$ cat config.mk
export PLATFORM = asap7
export DESIGN_NAME = floating_point_divider
export DESIGN_NICKNAME = d
export VERILOG_FILES = /design/src/rtl/floating_point_divider.sv
export SDC_FILE = /design/constraint.sdc
export NUM_CORES = 1
export LEC_CHECK = 0
export BUFFER_PORTS_ARGS = -buffer_cell BUFx2_ASAP7_75t_R
export CAP_MARGIN = 20
export CORE_MARGIN = 3
export CORE_UTILIZATION = 50
export CORNER = BC
export CTS_CLUSTER_SIZE = 25
export DETAILED_ROUTE_END_ITERATION = 7
export GPL_TIMING_DRIVEN = 0
export PLACE_DENSITY = 0.77
export RECOVER_POWER = 100
export SETUP_SLACK_MARGIN = 2.0
export SLEW_MARGIN = 20
export SYNTH_ARGS = -nofsm -noshare
export SYNTH_HDL_FRONTEND = slang
export SYNTH_SLANG_ARGS = --single-unit
$ cat constraint.sdc
# times in ps, capacitances in fF
create_clock -name clk -period 405 [get_ports clk]
set_input_delay 40.5 -clock clk [delete_from_list [all_inputs] [get_ports clk]]
set_output_delay 40.5 -clock clk [all_outputs]
set_load 2 [all_outputs]
$ cat src/rtl/floating_point_divider.sv
// floating_point_divider: iterative IEEE-754 single-precision A/B, restoring division, round-to-nearest-even, fixed 28-cycle latency
module floating_point_divider #(
  parameter logic [31:0] CANON_NAN = 32'h7FC00000
) (
  input  logic        clk,
  input  logic        reset,
  input  logic        start,
  input  logic [31:0] A,
  input  logic [31:0] B,
  output logic [31:0] quotient,
  output logic        busy,
  output logic        done,
  output logic        div_by_zero,
  output logic        invalid
);
  typedef enum logic [2:0] {IDLE, UNPACK, DIVIDE, ROUND, DONE} state_t;
  state_t state_q, state_d;
  logic [31:0] a_q, b_q, sval_q, quot_q;
  logic sign_q, spec_q, sinv_q, sdz_q, dz_q, inv_q;
  logic signed [9:0] e_q;
  logic [23:0] mb_q;
  logic [24:0] r_q;
  logic [25:0] q_q;
  logic [4:0] cnt_q;
  logic [7:0] ea, eb;
  logic za, zb, ia, ib, nan_any, sp, sinv, sdz, s;
  logic [31:0] sv;
  logic ge;
  logic [23:0] rs;
  logic norm, g, st, inc, cy;
  logic [22:0] frac, frac_r;
  logic signed [9:0] e1, e2;
  logic [31:0] res;
  assign busy = (state_q == UNPACK) || (state_q == DIVIDE) || (state_q == ROUND);
  assign done = (state_q == DONE);
  assign quotient = quot_q;
  assign div_by_zero = dz_q;
  assign invalid = inv_q;
  always_ff @(posedge clk or posedge reset)
    if (reset) state_q <= IDLE;
    else state_q <= state_d;
  always_comb begin
    state_d = state_q;
    case (state_q)
      IDLE, DONE: state_d = start ? UNPACK : IDLE;
      UNPACK:     state_d = DIVIDE;
      DIVIDE:     state_d = (cnt_q == 5'd0) ? ROUND : DIVIDE;
      ROUND:      state_d = DONE;
      default:    state_d = IDLE;
    endcase
  end
  // Operand classification; denormal operands count as zero
  always_comb begin
    ea = a_q[30:23];
    eb = b_q[30:23];
    s = a_q[31] ^ b_q[31];
    za = (ea == 8'h00);
    zb = (eb == 8'h00);
    ia = (&ea) && (a_q[22:0] == 23'h0);
    ib = (&eb) && (b_q[22:0] == 23'h0);
    nan_any = ((&ea) && (|a_q[22:0])) || ((&eb) && (|b_q[22:0]));
    sinv = nan_any || (za && zb) || (ia && ib);
    sp = nan_any || za || zb || ia || ib;
    sdz = zb && !sinv && !ia;
    sv = sinv ? CANON_NAN : (ia || zb) ? {s, 8'hFF, 23'h0} : {s, 31'h0};
  end
  // One restoring step: partial remainder always stays below 2*mb, so 25 bits suffice
  always_comb begin
    ge = r_q >= {1'b0, mb_q};
    rs = ge ? 24'(r_q - {1'b0, mb_q}) : r_q[23:0];
  end
  // q[24] is guaranteed set when q[25] is clear, so only the fraction bits are carried;
  // a carry out of the 23-bit fraction leaves it at zero, which is exactly 1.0 renormalised
  always_comb begin
    norm = q_q[25];
    frac = norm ? q_q[24:2] : q_q[23:1];
    g = norm ? q_q[1] : q_q[0];
    st = (norm & q_q[0]) | (|r_q);
    inc = g & (st | frac[0]);
    {cy, frac_r} = {1'b0, frac} + {23'h0, inc};
    e1 = norm ? e_q : e_q - 10'sd1;
    e2 = e1 + $signed({9'h0, cy});
    res = (e2 >= 10'sd255) ? {sign_q, 8'hFF, 23'h0} :
          (e2 <= 10'sd0) ? {sign_q, 31'h0} : {sign_q, e2[7:0], frac_r};
  end
  always_ff @(posedge clk or posedge reset)
    if (reset) begin
      a_q <= '0;
      b_q <= '0;
      sval_q <= '0;
      quot_q <= '0;
      sign_q <= 1'b0;
      spec_q <= 1'b0;
      sinv_q <= 1'b0;
      sdz_q <= 1'b0;
      dz_q <= 1'b0;
      inv_q <= 1'b0;
      e_q <= '0;
      mb_q <= '0;
      r_q <= '0;
      q_q <= '0;
      cnt_q <= '0;
    end else
      case (state_q)
        IDLE, DONE:
          if (start) begin
            a_q <= A;
            b_q <= B;
            dz_q <= 1'b0;
            inv_q <= 1'b0;
          end
        UNPACK: begin
          sign_q <= s;
          e_q <= $signed({2'b00, ea} - {2'b00, eb} + 10'd127);
          r_q <= {2'b01, a_q[22:0]};
          mb_q <= {1'b1, b_q[22:0]};
          q_q <= '0;
          cnt_q <= 5'd25;
          spec_q <= sp;
          sinv_q <= sinv;
          sdz_q <= sdz;
          sval_q <= sv;
        end
        DIVIDE: begin
          r_q <= {rs, 1'b0};
          q_q <= {q_q[24:0], ge};
          cnt_q <= cnt_q - 5'd1;
        end
        ROUND: begin
          quot_q <= spec_q ? sval_q : res;
          inv_q <= sinv_q;
          dz_q <= sdz_q;
        end
        default: ;
      endcase
endmodule

=== Word level (Yosys, flattened, before mapping) ===
Index checks and enable logic that the tools add are counted.

* Output and inout port bits: 36
* Register bits after elaboration: 227
* Memories: 0
* Latch bits: 0
* RAM bits: 0
* Bits in read-only memories: 0
* Input bits: 67

* Bitwise operators: 5
* Shifts and indexed selects: 0
* Eq/ne operators: 5
* Divide/modulo/power cells: 0
* Multiplexer cells: 18
* Add/sub/neg operators: 7
* $lt $le $gt $ge: 3
* Reduce and logical (&&, ||, !) cells: 36
* Multiply operators: 0

{| class="wikitable"
|+ Operator list
! cell !! count
|-
| $mux W31 || 3
|-
| $mux W32 || 2
|-
| $pmux W26 S2 || 1
|-
| $pmux W25 S2 || 1
|-
| $logic_not A23 Y1 || 2
|-
| $reduce_or A23 Y1 || 2
|-
| $ge A25 B24 Y1 || 1
|-
| $reduce_or A25 Y1 || 1
|-
| $add A23 B1 Y24 || 1
|-
| $mux W24 || 1
|-
| $sub A24 B24 Y24 || 1
|-
| $mux W23 || 1
|-
| $logic_not A8 Y1 || 2
|-
| $reduce_and A8 Y1 || 2
|-
| $pmux W3 S4 || 1
|-
| $add A10 B2 Y10 || 1
|-
| $add A9 B8 Y10 const B || 1
|-
| $ge A10 B9 Y1 const B || 1
|-
| $le A10 B1 Y1 const B || 1
|-
| $logic_or A1 B1 Y1 || 10
|-
| $mux W10 || 1
|-
| $pmux W5 S2 || 1
|-
| $sub A10 B2 Y10 const B || 1
|-
| $sub A8 B8 Y9 || 1
|-
| other kinds (17) || 34
|}

=== Depth between registers and ports, before layout ===
Gate-level depths: netlist of the first run.

* Depth in word-level cells: 10
* Gate-level depth with buffers: 17
* Depth with buffers taken out: 17

=== Least setup slack after synthesis of the first run ===
OpenSTA, ideal clock, no wires.

* Kind: flip-flop to flip-flop
* From: register b_q[23]
* To: register e_q[8]
* Path slack: 55.6 ps
* Arrival time: 334.8 ps
* Stages on the path, launching flop included: 18
* Cell sequence: DFFASRHQNx1 INVx1 NAND2x1 MAJx2 FAx1 INVx1 FAx1 INVx1 FAx1 INVx1 FAx1 INVx1 FAx1 INVx1 FAx1 OR2x2 XNOR2x2 OA21x2

* Cells in the longest elaborated chain, start to end: 2

{| class="wikitable"
|+ Ends and longest elaborated chain
! what !! line !! text
|-
| from (decl) || 18 || <nowiki>logic [31:0] a_q, b_q, sval_q, quot_q;</nowiki>
|-
| from (signal assigned) || 89 || <nowiki>b_q <= '0;</nowiki>
|-
| from (signal assigned) || 108 || <nowiki>b_q <= B;</nowiki>
|-
| $sub A8 B8 Y9 || 114 || <nowiki>e_q <= $signed({2'b00, ea} - {2'b00, eb} + 10'd127);</nowiki>
|-
| $add A9 B8 Y10 || 114 ||
|-
| to (signal assigned) || 114 ||
|-
| to (decl) || 20 || <nowiki>logic signed [9:0] e_q;</nowiki>
|}

No other way between the ends.
A chain may end at the register's enable or synchronous reset.

=== Worst setup path in the final report of the first run ===
* From: register q_q[25]
* To: register quot_q[1] (netlist: quotient[1])

* Cells in the longest elaborated chain, start to end: 10
* Elaborated cells on any way between the ends: 14
* Classes of those cells: add/sub: 2; order compare: 2; mux: 6; bitwise: 4

{| class="wikitable"
|+ Ends and longest elaborated chain
! what !! line !! text
|-
| from (decl) || 23 || <nowiki>logic [25:0] q_q;</nowiki>
|-
| from (signal assigned) || 126 || <nowiki>q_q <= {q_q[24:0], ge};</nowiki>
|-
| $and A1 B1 Y1 || 78 || <nowiki>st = (norm & q_q[0]) | (|r_q);</nowiki>
|-
| $or A1 B1 Y1 || 78 ||
|-
| $or A1 B1 Y1 || 79 || <nowiki>inc = g & (st | frac[0]);</nowiki>
|-
| $and A1 B1 Y1 || 79 ||
|-
| $add A23 B1 Y24 || 80 || <nowiki>{cy, frac_r} = {1'b0, frac} + {23'h0, inc};</nowiki>
|-
| $add A10 B2 Y10 || 82 || <nowiki>e2 = e1 + $signed({9'h0, cy});</nowiki>
|-
| $le A10 B1 Y1 || 84 || <nowiki>(e2 <= 10'sd0) ? {sign_q, 31'h0} : {sign_q, e2[7:0], frac_r};</nowiki>
|-
| $mux W31 || 84 ||
|-
| $mux W31 (*) || 83 || <nowiki>res = (e2 >= 10'sd255) ? {sign_q, 8'hFF, 23'h0} :</nowiki>
|-
| $mux W32 (*) || 130 || <nowiki>quot_q <= spec_q ? sval_q : res;</nowiki>
|-
| to (signal assigned) || 130 ||
|-
| to (decl) || 18 ||
|}

Every way passes the cells marked *; elsewhere a longest branch is shown, timed or not.

==> results.json, run 1 <==
{
  "design_area_um2": 213,
  "finalSetupViolCount": 0,
  "cell_count_after_synthesis": 1216,
  "width_of_the_die_um": 24.9,
  "core_area_um2": 351,
  "insertedDiodeCount": 0,
  "tightest_slew_ps": 400,
  "power.static_leakage_uw": 0.114,
  "numClockSinks": 197,
  "power_per_cell_area_nw_per_um2": 23900,
  "row_count": 69,
  "top_level_ports": 103,
  "synth_top_area_share_pct": 41.9,
  "number_of_global_route_vias_before_repair": 11900,
  "synth.ff_latch_count": 197,
  "yosys.area.top_type": "DFFASRHQNx1_ASAP7_75t_R",
  "worst_setup_path_start_kind": "register",
  "fin_skew_ps": 7.60,
  "drv_slew": 59,
  "fmax_mhz": 2610,
  "cp_slowest_stage_delay_ps": 50,
  "dominantRegCellSynth": "DFFASRHQNx1_ASAP7_75t_R",
  "count_of_distinct_cell_types_in_the_synthesized_netlist": 41,
  "drt_pass1_iterations": 4,
  "routed_via_count": 13000,
  "min_delay_path_class": "primary input to register",
  "crit_path_end_kind": "register",
  "clock_tree.root_cell": "BUFx4_ASAP7_75t_R",
  "cp_data_arrival_time_ps": 432,
  "wire_length_of_the_first_global_routing_pass_um": 6170,
  "crit_buf_inv": 2,
  "post-route-drc-count": 0,
  "worstSkewPairLatency_ps": 68,
  "drive_above_1_share_pct": 40.8,
  "violations_in_the_final_reports": "max-capacitance violations, max-slew violations",
  "floorplan.die.height_um": 24.9,
  "netlist_area_um2": 178,
  "cap_viol_max_count": 1,
  "setup_total_negative_slack_ps": 0,
  "clkTransAtPathRegs_ps": 16,
  "critical-path-top-delay-family": "simple AND/OR/NAND/NOR gates",
  "postSynth.asyncResetShare_pct": 100,
  "groute.usage.overall_pct": 7.68,
  "max-slew-margin-rel_pct": -24.9,
  "critical_path_required_ps": 454,
  "finalWeightedCongestion": 0.591,
  "path_class": "register to register",
  "avgSynthCellArea_um2": 0.147,
  "drt-total-wl_um": 3990,
  "cts_max_level": 4,
  "viasPerCell": 7.18,
  "nets": 1739,
  "outcome": "finished, violations left",
  "period_utilization_pct": 94.7,
  "dpl_cell_area_um2": 199,
  "worst_ir_drop_on_vdd_v": 0.00628,
  "sequential_cell_area_um2": 74.7,
  "clock_tree_from_tritoncts": "built",
  "global_route_congestion_overflow_total": 0,
  "grt_max_degree": 78,
  "period_minus_slack_ps": 383,
  "number_of_buffer_cells_added_on_primary_ports": 102,
  "total_power_uw": 5090,
  "ys_seq_area_share_pct": 41.9,
  "route.antenna.remaining_nets": 0,
  "hold_vio_cnt_final": 0,
  "multi_input_area_um2": 92.5,
  "crit_fanout": 10,
  "grt_setup_unrepaired": "no",
  "die_outline_area_um2": 619,
  "n_fill_cell": 1715,
  "total_cts_buffers": 17,
  "timing.critical_path.slowest_stage_cell": "DFFASRHQNx1_ASAP7_75t_R",
  "most_frequent_cell_after_synthesis": "DFFASRHQNx1_ASAP7_75t_R",
  "yosys_warnings": 1,
  "clock_path_buffers": 2,
  "synth_top_cells_by_count": "DFFASRHQNx1_ASAP7_75t_R (197), NAND2x1_ASAP7_75t_R (121), INVx1_ASAP7_75t_R (119)",
  "syn_to_final_growth_pct": 19.6,
  "hpwlAfterDp_um": 3020,
  "cts_resized": 0,
  "netlist_top_cells_area": "DFFASRHQNx1_ASAP7_75t_R (42%), XNOR2x2_ASAP7_75t_R (8.0%), OA21x2_ASAP7_75t_R (6.5%), NAND2x1_ASAP7_75t_R (5.9%), OAI22x1_ASAP7_75t_R (4.1%)",
  "first_iter_violations": 329,
  "wire_per_inst_um": 2.20,
  "start_util_pct": 50.8,
  "critical_path.cell_chain": "BUFx2 -> AND2x2 -> AOI211x1 -> AND3x1 -> AND4x1 -> AND3x4 -> NAND2x2 -> AO21x1 -> NAND2x1 -> OA21x2 -> OAI21x1 -> BUFx6f -> OAI22x1"
}
==> area by class of cell <==
type / instances / area share (%)
multi-input combinational: 825 / 43.4
sequential: 197 / 35.0
timing repair buffer: 234 / 8.00
tie: 197 / 4.04
buffer: 73 / 2.65
inverter: 120 / 2.48
clock buffer: 23 / 1.96
tap: 138 / 1.89
clock inverter: 8 / 0.568
==> final timing paths <==
kind	cells after the start	startpoint	endpoint	slack, ps
min	3	A[18]	a_q[18]	5
max in group asynchronous	5	reset	quotient[13]	118
min in group asynchronous	4	reset	a_q[17]	87
max reg2reg	13	q_q[25]	quotient[1]	22
min reg2reg	1	quotient[5]	quotient[5]	39
max	13	q_q[25]	quotient[1]	22
==> state kept, by name (all words and copies together) (netlist names), 5 cells and up <==
signal,count
a_q,32
b_q,32
cnt_q,5
e_q,10
mb_q,24
q_q,26
quotient,32
r_q,25
==> logic make-up (layout without fill, tap and decap cells) <==
family	Yosys count	count (layout)	synth area share, %
compound gates	346	346	22.4
xor+xnor	105	105	9.45
fa+ha+maj	17	17	1.54
buf+inv	193	458	6.19
flops	197	197	41.9
other cells	1	197	0.0245
simple gates	357	357	18.5
==> through the flow <==
| stage | hold WS, ps | worst slack (ps) | cells | util (%) |
|---|---|---|---|---|
| finish | 4.66 | 21.6 | 1815 | 60.7 |
| global route | 0.963 | 9.66 | 1815 | 60.7 |
| CTS | 0.226 | 31.8 | 1807 | 60.7 |
| detailed placement | 38.7 | 35.8 | 1654 | 56.7 |
| global placement | 38.5 | 42.8 | 1652 | 56.5 |
| floorplan | 37.3 | 55.6 | 1412 | - |
==> power by group <==
group	total, uW	leakage [uW]	internal, uW	switching (uW)
registers	1450	0.0228	1110	341
clock network	578	0.00450	296	282
logic	3070	0.0870	1670	1400
==> cell usage in the layout, fill, tap and decap left out, types with 16 or more instances in the layout <==
master,count
OA211x2_ASAP7_75t_R,19
OR3x1_ASAP7_75t_R,32
XOR2x2_ASAP7_75t_R,16
NOR2x1_ASAP7_75t_R,20
BUFx10_ASAP7_75t_R,16
OA21x2_ASAP7_75t_R,114
AND2x2_ASAP7_75t_R,78
AO21x1_ASAP7_75t_R,67
AND4x1_ASAP7_75t_R,27
DFFASRHQNx1_ASAP7_75t_R,197
INVx1_ASAP7_75t_R,119
AND3x1_ASAP7_75t_R,34
XNOR2x2_ASAP7_75t_R,89
TIEHIx1_ASAP7_75t_R,197
AOI21x1_ASAP7_75t_R,32
NAND2x1_ASAP7_75t_R,121
BUFx2_ASAP7_75t_R,303
OAI22x1_ASAP7_75t_R,50
==> metal layers <==
metal | up-vias | wire [um] | track usage (%)
M5 | 0 | 92 | 1.68
M1 | 4839 | - | -
M3 | 810 | 2040 | 16.1
M6 | 0 | 0 | 0
M7 | - | 0 | 0
M2 | 7302 | 1360 | 16.6
M4 | 72 | 502 | 2.84
==> worst register-to-register path: cells and delay by family, from the launching register on <==
kind                   cells  stage delay (ps)
and+or+nand+nor            6              150
AOI/OAI and AO/OA          5              109
buffers and inverters      2               58
DFF                        1               50
==> what timing repair did <==
action                                  CTS  global route
endpoints found under the setup margin    0             0
hold buffers                            122             8
setup buffers                             0             0
hold endpoints to repair                 87             8
No activity file was read; power rests on OpenSTA's default activity.
==> inputs of run 2 (changes only) <==
PLACE_DENSITY = 0.74   (was 0.77)
clock period = 400 ps   (was 405 ps; I/O delays follow)
==> results.json, run 2 (synthesis gave the netlist of run 1 again) <==
{
  "outcome": "finished, violations left",
  "violations_in_the_final_reports": "max-capacitance violations, max-slew violations",
  "clock_tree_from_tritoncts": "built",
  "total_cts_buffers": 17,
  "worst_setup_path_start_kind": "register",
  "clkTransAtPathRegs_ps": 16,
  "nets": 1739,
  "routed_via_count": 13200,
  "cts_hold_buf": 126,
  "drv_slew": 64,
  "hold_vio_cnt_final": 0,
  "min_delay_path_class": "primary input to register",
  "cts.repair_timing.setup_buffer_count": 0,
  "wire_per_inst_um": 2.26,
  "number_of_buffer_cells_added_on_primary_ports": 102,
  "critical_path_required_ps": 457,
  "width_of_the_die_um": 24.9,
  "die_outline_area_um2": 619,
  "drt_pass1_iterations": 4,
  "place_worst_setup_slack_ps": 30.5,
  "fmax_mhz": 2610,
  "sequential_cell_area_um2": 74.7,
  "postLayoutSetupSlackWorst_ps": 16.9,
  "cts_max_level": 4,
  "mostFrequentLayoutCells": "BUFx2_ASAP7_75t_R (299), DFFASRHQNx1_ASAP7_75t_R (197), TIEHIx1_ASAP7_75t_R (197), NAND2x1_ASAP7_75t_R (121), INVx1_ASAP7_75t_R (119)",
  "start_util_pct": 50.8,
  "viasPerCell": 7.27,
  "grt_setup_unrepaired": "no",
  "n_fill_cell": 1755,
  "rr_worst_depth": 13,
  "period_minus_slack_ps": 383,
  "period_utilization_pct": 95.8,
  "number_of_global_route_vias_before_repair": 11900,
  "finalWeightedCongestion": 0.579,
  "power_per_cell_area_nw_per_um2": 24200,
  "first_iter_violations": 385,
  "worst_ir_drop_on_vdd_v": 0.00725,
  "worstSkewPairLatency_ps": 67,
  "hold_depth": 3,
  "wire_length_of_the_first_global_routing_pass_um": 6320,
  "final_core_util_pct": 60.9,
  "numClockSinks": 197,
  "layout_commonest_cell": "BUFx2_ASAP7_75t_R",
  "clock_path_buffers": 2,
  "crit_fanout": 10,
  "grt_max_degree": 74,
  "path_class": "register to register",
  "finalSetupViolCount": 0,
  "top_level_ports": 103,
  "setup_total_negative_slack_ps": 0,
  "max-slew-margin-rel_pct": -31.0,
  "hpwlAfterDp_um": 3080,
  "cap_viol_max_count": 1,
  "syn_to_final_growth_pct": 19.9,
  "tightest_slew_ps": 419,
  "route.antenna.remaining_nets": 0,
  "fin_skew_ps": 5.88,
  "crit_path_end_kind": "register",
  "clock_tree.root_cell": "BUFx4_ASAP7_75t_R",
  "drive_above_1_share_pct": 40.8,
  "post-route-drc-count": 0,
  "multi_input_area_um2": 92.4,
  "floorplan.die.height_um": 24.9,
  "power.static_leakage_uw": 0.114,
  "global_route_congestion_overflow_total": 0,
  "cp_data_arrival_time_ps": 441,
  "drt-total-wl_um": 4110,
  "row_count": 69,
  "core_area_um2": 351,
  "cts_resized": 0,
  "insertedDiodeCount": 0,
  "worst_setup_slack_for_register_to_register_paths_ps": 17,
  "groute.usage.overall_pct": 7.90
}
run 2: cell count changes in the layout (fill, tap and decap cells not counted), sizes merged:
cell     previous run  this run
BUF               330       325
CKINVDC             2         5
INV               126       128
run 2: metrics by stage:
step	instance area (um2)	hold WS [ps]	total power, uW	instances
after floorplan	187	37.3	4200	1412
after global placement	198	38.4	4510	1652
after detailed placement	199	38.6	4540	1654
after CTS	214	0.213	5150	1811
after global routing	214	1.00	5320	1815
final	214	4.46	5170	1815
run 2: layer usage:
metal / routed length, um / global-route usage (%) / up-vias
M1: - / - / 4840
M2: 1420 / 17.3 / 7423
M3: 2060 / 16.3 / 863
M4: 535 / 3.14 / 71
M5: 87 / 1.59 / 0
M6: 0 / 0 / 0
M7: 0 / 0 / -
run 2: critical path: stages, from the launching register on:
cell and delay [ps]:
DFFASRHQNx1_ASAP7_75t_R 47, BUFx2_ASAP7_75t_R 32, AND2x2_ASAP7_75t_R 26, AOI211x1_ASAP7_75t_R 20
AND3x1_ASAP7_75t_R 29, AND2x2_ASAP7_75t_R 28, AND4x1_ASAP7_75t_R 31, XNOR2x2_ASAP7_75t_R 26
OR5x1_ASAP7_75t_R 32, AO21x1_ASAP7_75t_R 18, AND3x1_ASAP7_75t_R 14, OAI21x1_ASAP7_75t_R 24
BUFx6f_ASAP7_75t_R 23, OAI22x1_ASAP7_75t_R 11
run 2: worst paths after layout:
kind / from / end
worst max-delay path: q_q[25] / quotient[0]
worst min-delay path: start / state_q[0]
worst max register to register: q_q[25] / quotient[0]
worst min register to register: sdz_q / div_by_zero
max in group asynchronous: reset / a_q[23]
min in group asynchronous: reset / quotient[0]
run 2: area by class of cell:
type | instances | area share (%)
Tap cell | 138 | 1.88
Sequential cell | 197 | 34.9
Multi-Input combinational cell | 825 | 43.2
Buffer | 73 | 2.65
Inverter | 120 | 2.48
Clock inverter | 13 | 1.12
Tie cell | 197 | 4.03
Timing Repair Buffer | 234 | 7.99
Clock buffer | 18 | 1.68
run 2: power breakdown:
| group | total [uW] | leakage (uW) | internal [uW] | switching, uW |
|---|---|---|---|---|
| clock network | 585 | 0.00450 | 279 | 307 |
| registers | 1460 | 0.0228 | 1120 | 345 |
| logic | 3120 | 0.0870 | 1690 | 1430 |
==> inputs of run 3 (changes only) <==
BUFFER_PORTS_ARGS = -buffer_cell BUFx4_ASAP7_75t_R   (was -buffer_cell BUFx2_ASAP7_75t_R)
GPL_ROUTABILITY_DRIVEN = 0   (was default)
==> results.json, run 3 (synthesis gave the netlist of run 1 again) <==
{
  "clock_tree.root_cell": "BUFx4_ASAP7_75t_R",
  "tightest_slew_ps": 373,
  "design_area_um2": 213,
  "outcome": "finished, violations left",
  "die_outline_area_um2": 619,
  "critical_path_required_ps": 450,
  "drt-total-wl_um": 3970,
  "cap_viol_max_count": 1,
  "core_area_um2": 351,
  "crit_path_end_kind": "register",
  "top_level_ports": 103,
  "r2r-start": "q_q[25]",
  "cts_hold_buf": 66,
  "worst_setup_slack_for_register_to_register_paths_ps": 22,
  "rr_worst_depth": 13,
  "clock_path_buffers": 2,
  "hpwlAfterDp_um": 3060,
  "timing.rr.end": "quotient[4]",
  "power.static_leakage_uw": 0.116,
  "fin_skew_ps": 6.39,
  "number_of_buffer_cells_added_on_primary_ports": 102,
  "violations_in_the_final_reports": "max-capacitance violations, max-slew violations",
  "worst_ir_drop_on_vdd_v": 0.00741,
  "first_iter_violations": 333,
  "drive_above_1_share_pct": 39.0,
  "path_class": "register to register",
  "groute.usage.overall_pct": 7.69,
  "wire_per_inst_um": 2.25,
  "cts.repair_timing.setup_buffer_count": 0,
  "clkTransAtPathRegs_ps": 19,
  "routed_via_count": 12700,
  "power_per_cell_area_nw_per_um2": 24300,
  "dpl_cell_area_um2": 202,
  "period_minus_slack_ps": 378,
  "wire_length_of_the_first_global_routing_pass_um": 6140,
  "worst_setup_path_start_kind": "register",
  "row_count": 69,
  "numClockSinks": 197,
  "n_fill_cell": 1781,
  "crit_fanout": 10,
  "number_of_global_route_vias_before_repair": 11400,
  "min_delay_path_class": "primary input to register",
  "worstSetupStartpoint": "q_q[25]",
  "route.antenna.remaining_nets": 0,
  "syn_to_final_growth_pct": 19.5,
  "cts_max_level": 4,
  "cp_data_arrival_time_ps": 428,
  "floorplan.die.height_um": 24.9,
  "post-route-drc-count": 0,
  "start_util_pct": 50.8,
  "width_of_the_die_um": 24.9,
  "drt_pass1_iterations": 4,
  "cts_resized": 0,
  "worstSkewPairLatency_ps": 68,
  "period_utilization_pct": 94.5,
  "global_route_congestion_overflow_total": 0,
  "mostFrequentLayoutCells": "DFFASRHQNx1_ASAP7_75t_R (197), TIEHIx1_ASAP7_75t_R (197), BUFx2_ASAP7_75t_R (149), NAND2x1_ASAP7_75t_R (121), INVx1_ASAP7_75t_R (119)",
  "fin_hold_ws_ps": 2.72,
  "clock_tree_from_tritoncts": "built",
  "viasPerCell": 7.17,
  "total_cts_buffers": 17,
  "finalSetupViolCount": 0,
  "nets": 1690,
  "setup_total_negative_slack_ps": 0,
  "timing.critical_path.to": "quotient[4]",
  "fmax_mhz": 2640,
  "grt_max_degree": 77,
  "drv_slew": 57,
  "grt_setup_unrepaired": "no",
  "max-slew-margin-rel_pct": -16.7,
  "hold_vio_cnt_final": 0,
  "insertedDiodeCount": 0
}
[run 3: changes by cell type in the layout (fill, tap and decap cells not counted)]
| cell | delta |
|---|---|
| BUFx2_ASAP7_75t_R | -150 |
| BUFx4_ASAP7_75t_R | +102 |
| AND2x2_ASAP7_75t_R | -1 |
| AND2x4_ASAP7_75t_R | +1 |
| BUFx12_ASAP7_75t_R | -1 |
| BUFx3_ASAP7_75t_R | -1 |
| BUFx8_ASAP7_75t_R | +1 |
| CKINVDCx5p33_ASAP7_75t_R | -1 |
| INVx4_ASAP7_75t_R | +1 |
| INVx5_ASAP7_75t_R | +1 |
[run 3: metrics by stage]
step	worst slack, ps	instances	total power [uW]	utilization, %
6_report	21.9	1767	5170	60.7
2_1_floorplan	50.6	1412	4200	-
4_1_cts	28.1	1752	5160	60.5
3_5_place_dp	31.9	1654	4570	57.5
3_3_place_gp	36.5	1652	4540	57.3
5_1_grt	9.60	1767	5340	60.7
[run 3: report_power, final]
| group | internal [uW] | switching (uW) | total [uW] |
|---|---|---|---|
| clock network | 275 | 309 | 584 |
| logic | 1710 | 1410 | 3120 |
| registers | 1120 | 342 | 1460 |
| total | 3100 | 2070 | 5170 |
[run 3: critical path, stage by stage (launching register included)]
cell and delay, ps:
DFFASRHQNx1_ASAP7_75t_R 47, BUFx2_ASAP7_75t_R 31, AND2x2_ASAP7_75t_R 26, AOI211x1_ASAP7_75t_R 21
AND3x1_ASAP7_75t_R 32, AND4x1_ASAP7_75t_R 33, AND3x4_ASAP7_75t_R 25, NAND2x2_ASAP7_75t_R 12
AO21x1_ASAP7_75t_R 19, NAND2x1_ASAP7_75t_R 16, OA21x2_ASAP7_75t_R 26, OAI21x1_ASAP7_75t_R 23
BUFx6f_ASAP7_75t_R 23, OAI22x1_ASAP7_75t_R 13
[run 3: per-layer routing]
| metal | vias to the layer above | global-route usage, % | wire length [um] |
|---|---|---|---|
| M6 | 0 | 0 | 0 |
| M5 | 0 | 1.53 | 83 |
| M4 | 69 | 3.28 | 518 |
| M7 | - | 0 | 0 |
| M2 | 7092 | 17.1 | 1410 |
| M1 | 4742 | - | - |
| M3 | 760 | 15.5 | 1970 |
[run 3: worst min path at each step]
stage,start,endpoint,slack (ps),cells after the start
2_1_floorplan,quotient[10],quotient[10],37,1
4_1_cts,B[1],b_q[1],0.1,3
5_1_grt,A[5],a_q[5],-0.4,3
3_3_place_gp,quotient[4],quotient[4],38,1
3_5_place_dp,quotient[5],quotient[5],39,1
6_report,A[21],a_q[21],3,3
[run 3: area by class of cell]
class	instances	area [um2]	area share [%]
Sequential cell	197	74.7	35.1
Clock inverter	14	2.26	1.06
Buffer	73	5.66	2.66
Tie cell	197	8.62	4.05
Inverter	120	5.29	2.48
Clock buffer	18	3.54	1.66
Multi-Input combinational cell	825	92.5	43.4
Timing Repair Buffer	185	16.5	7.73
Tap cell	138	4.02	1.89
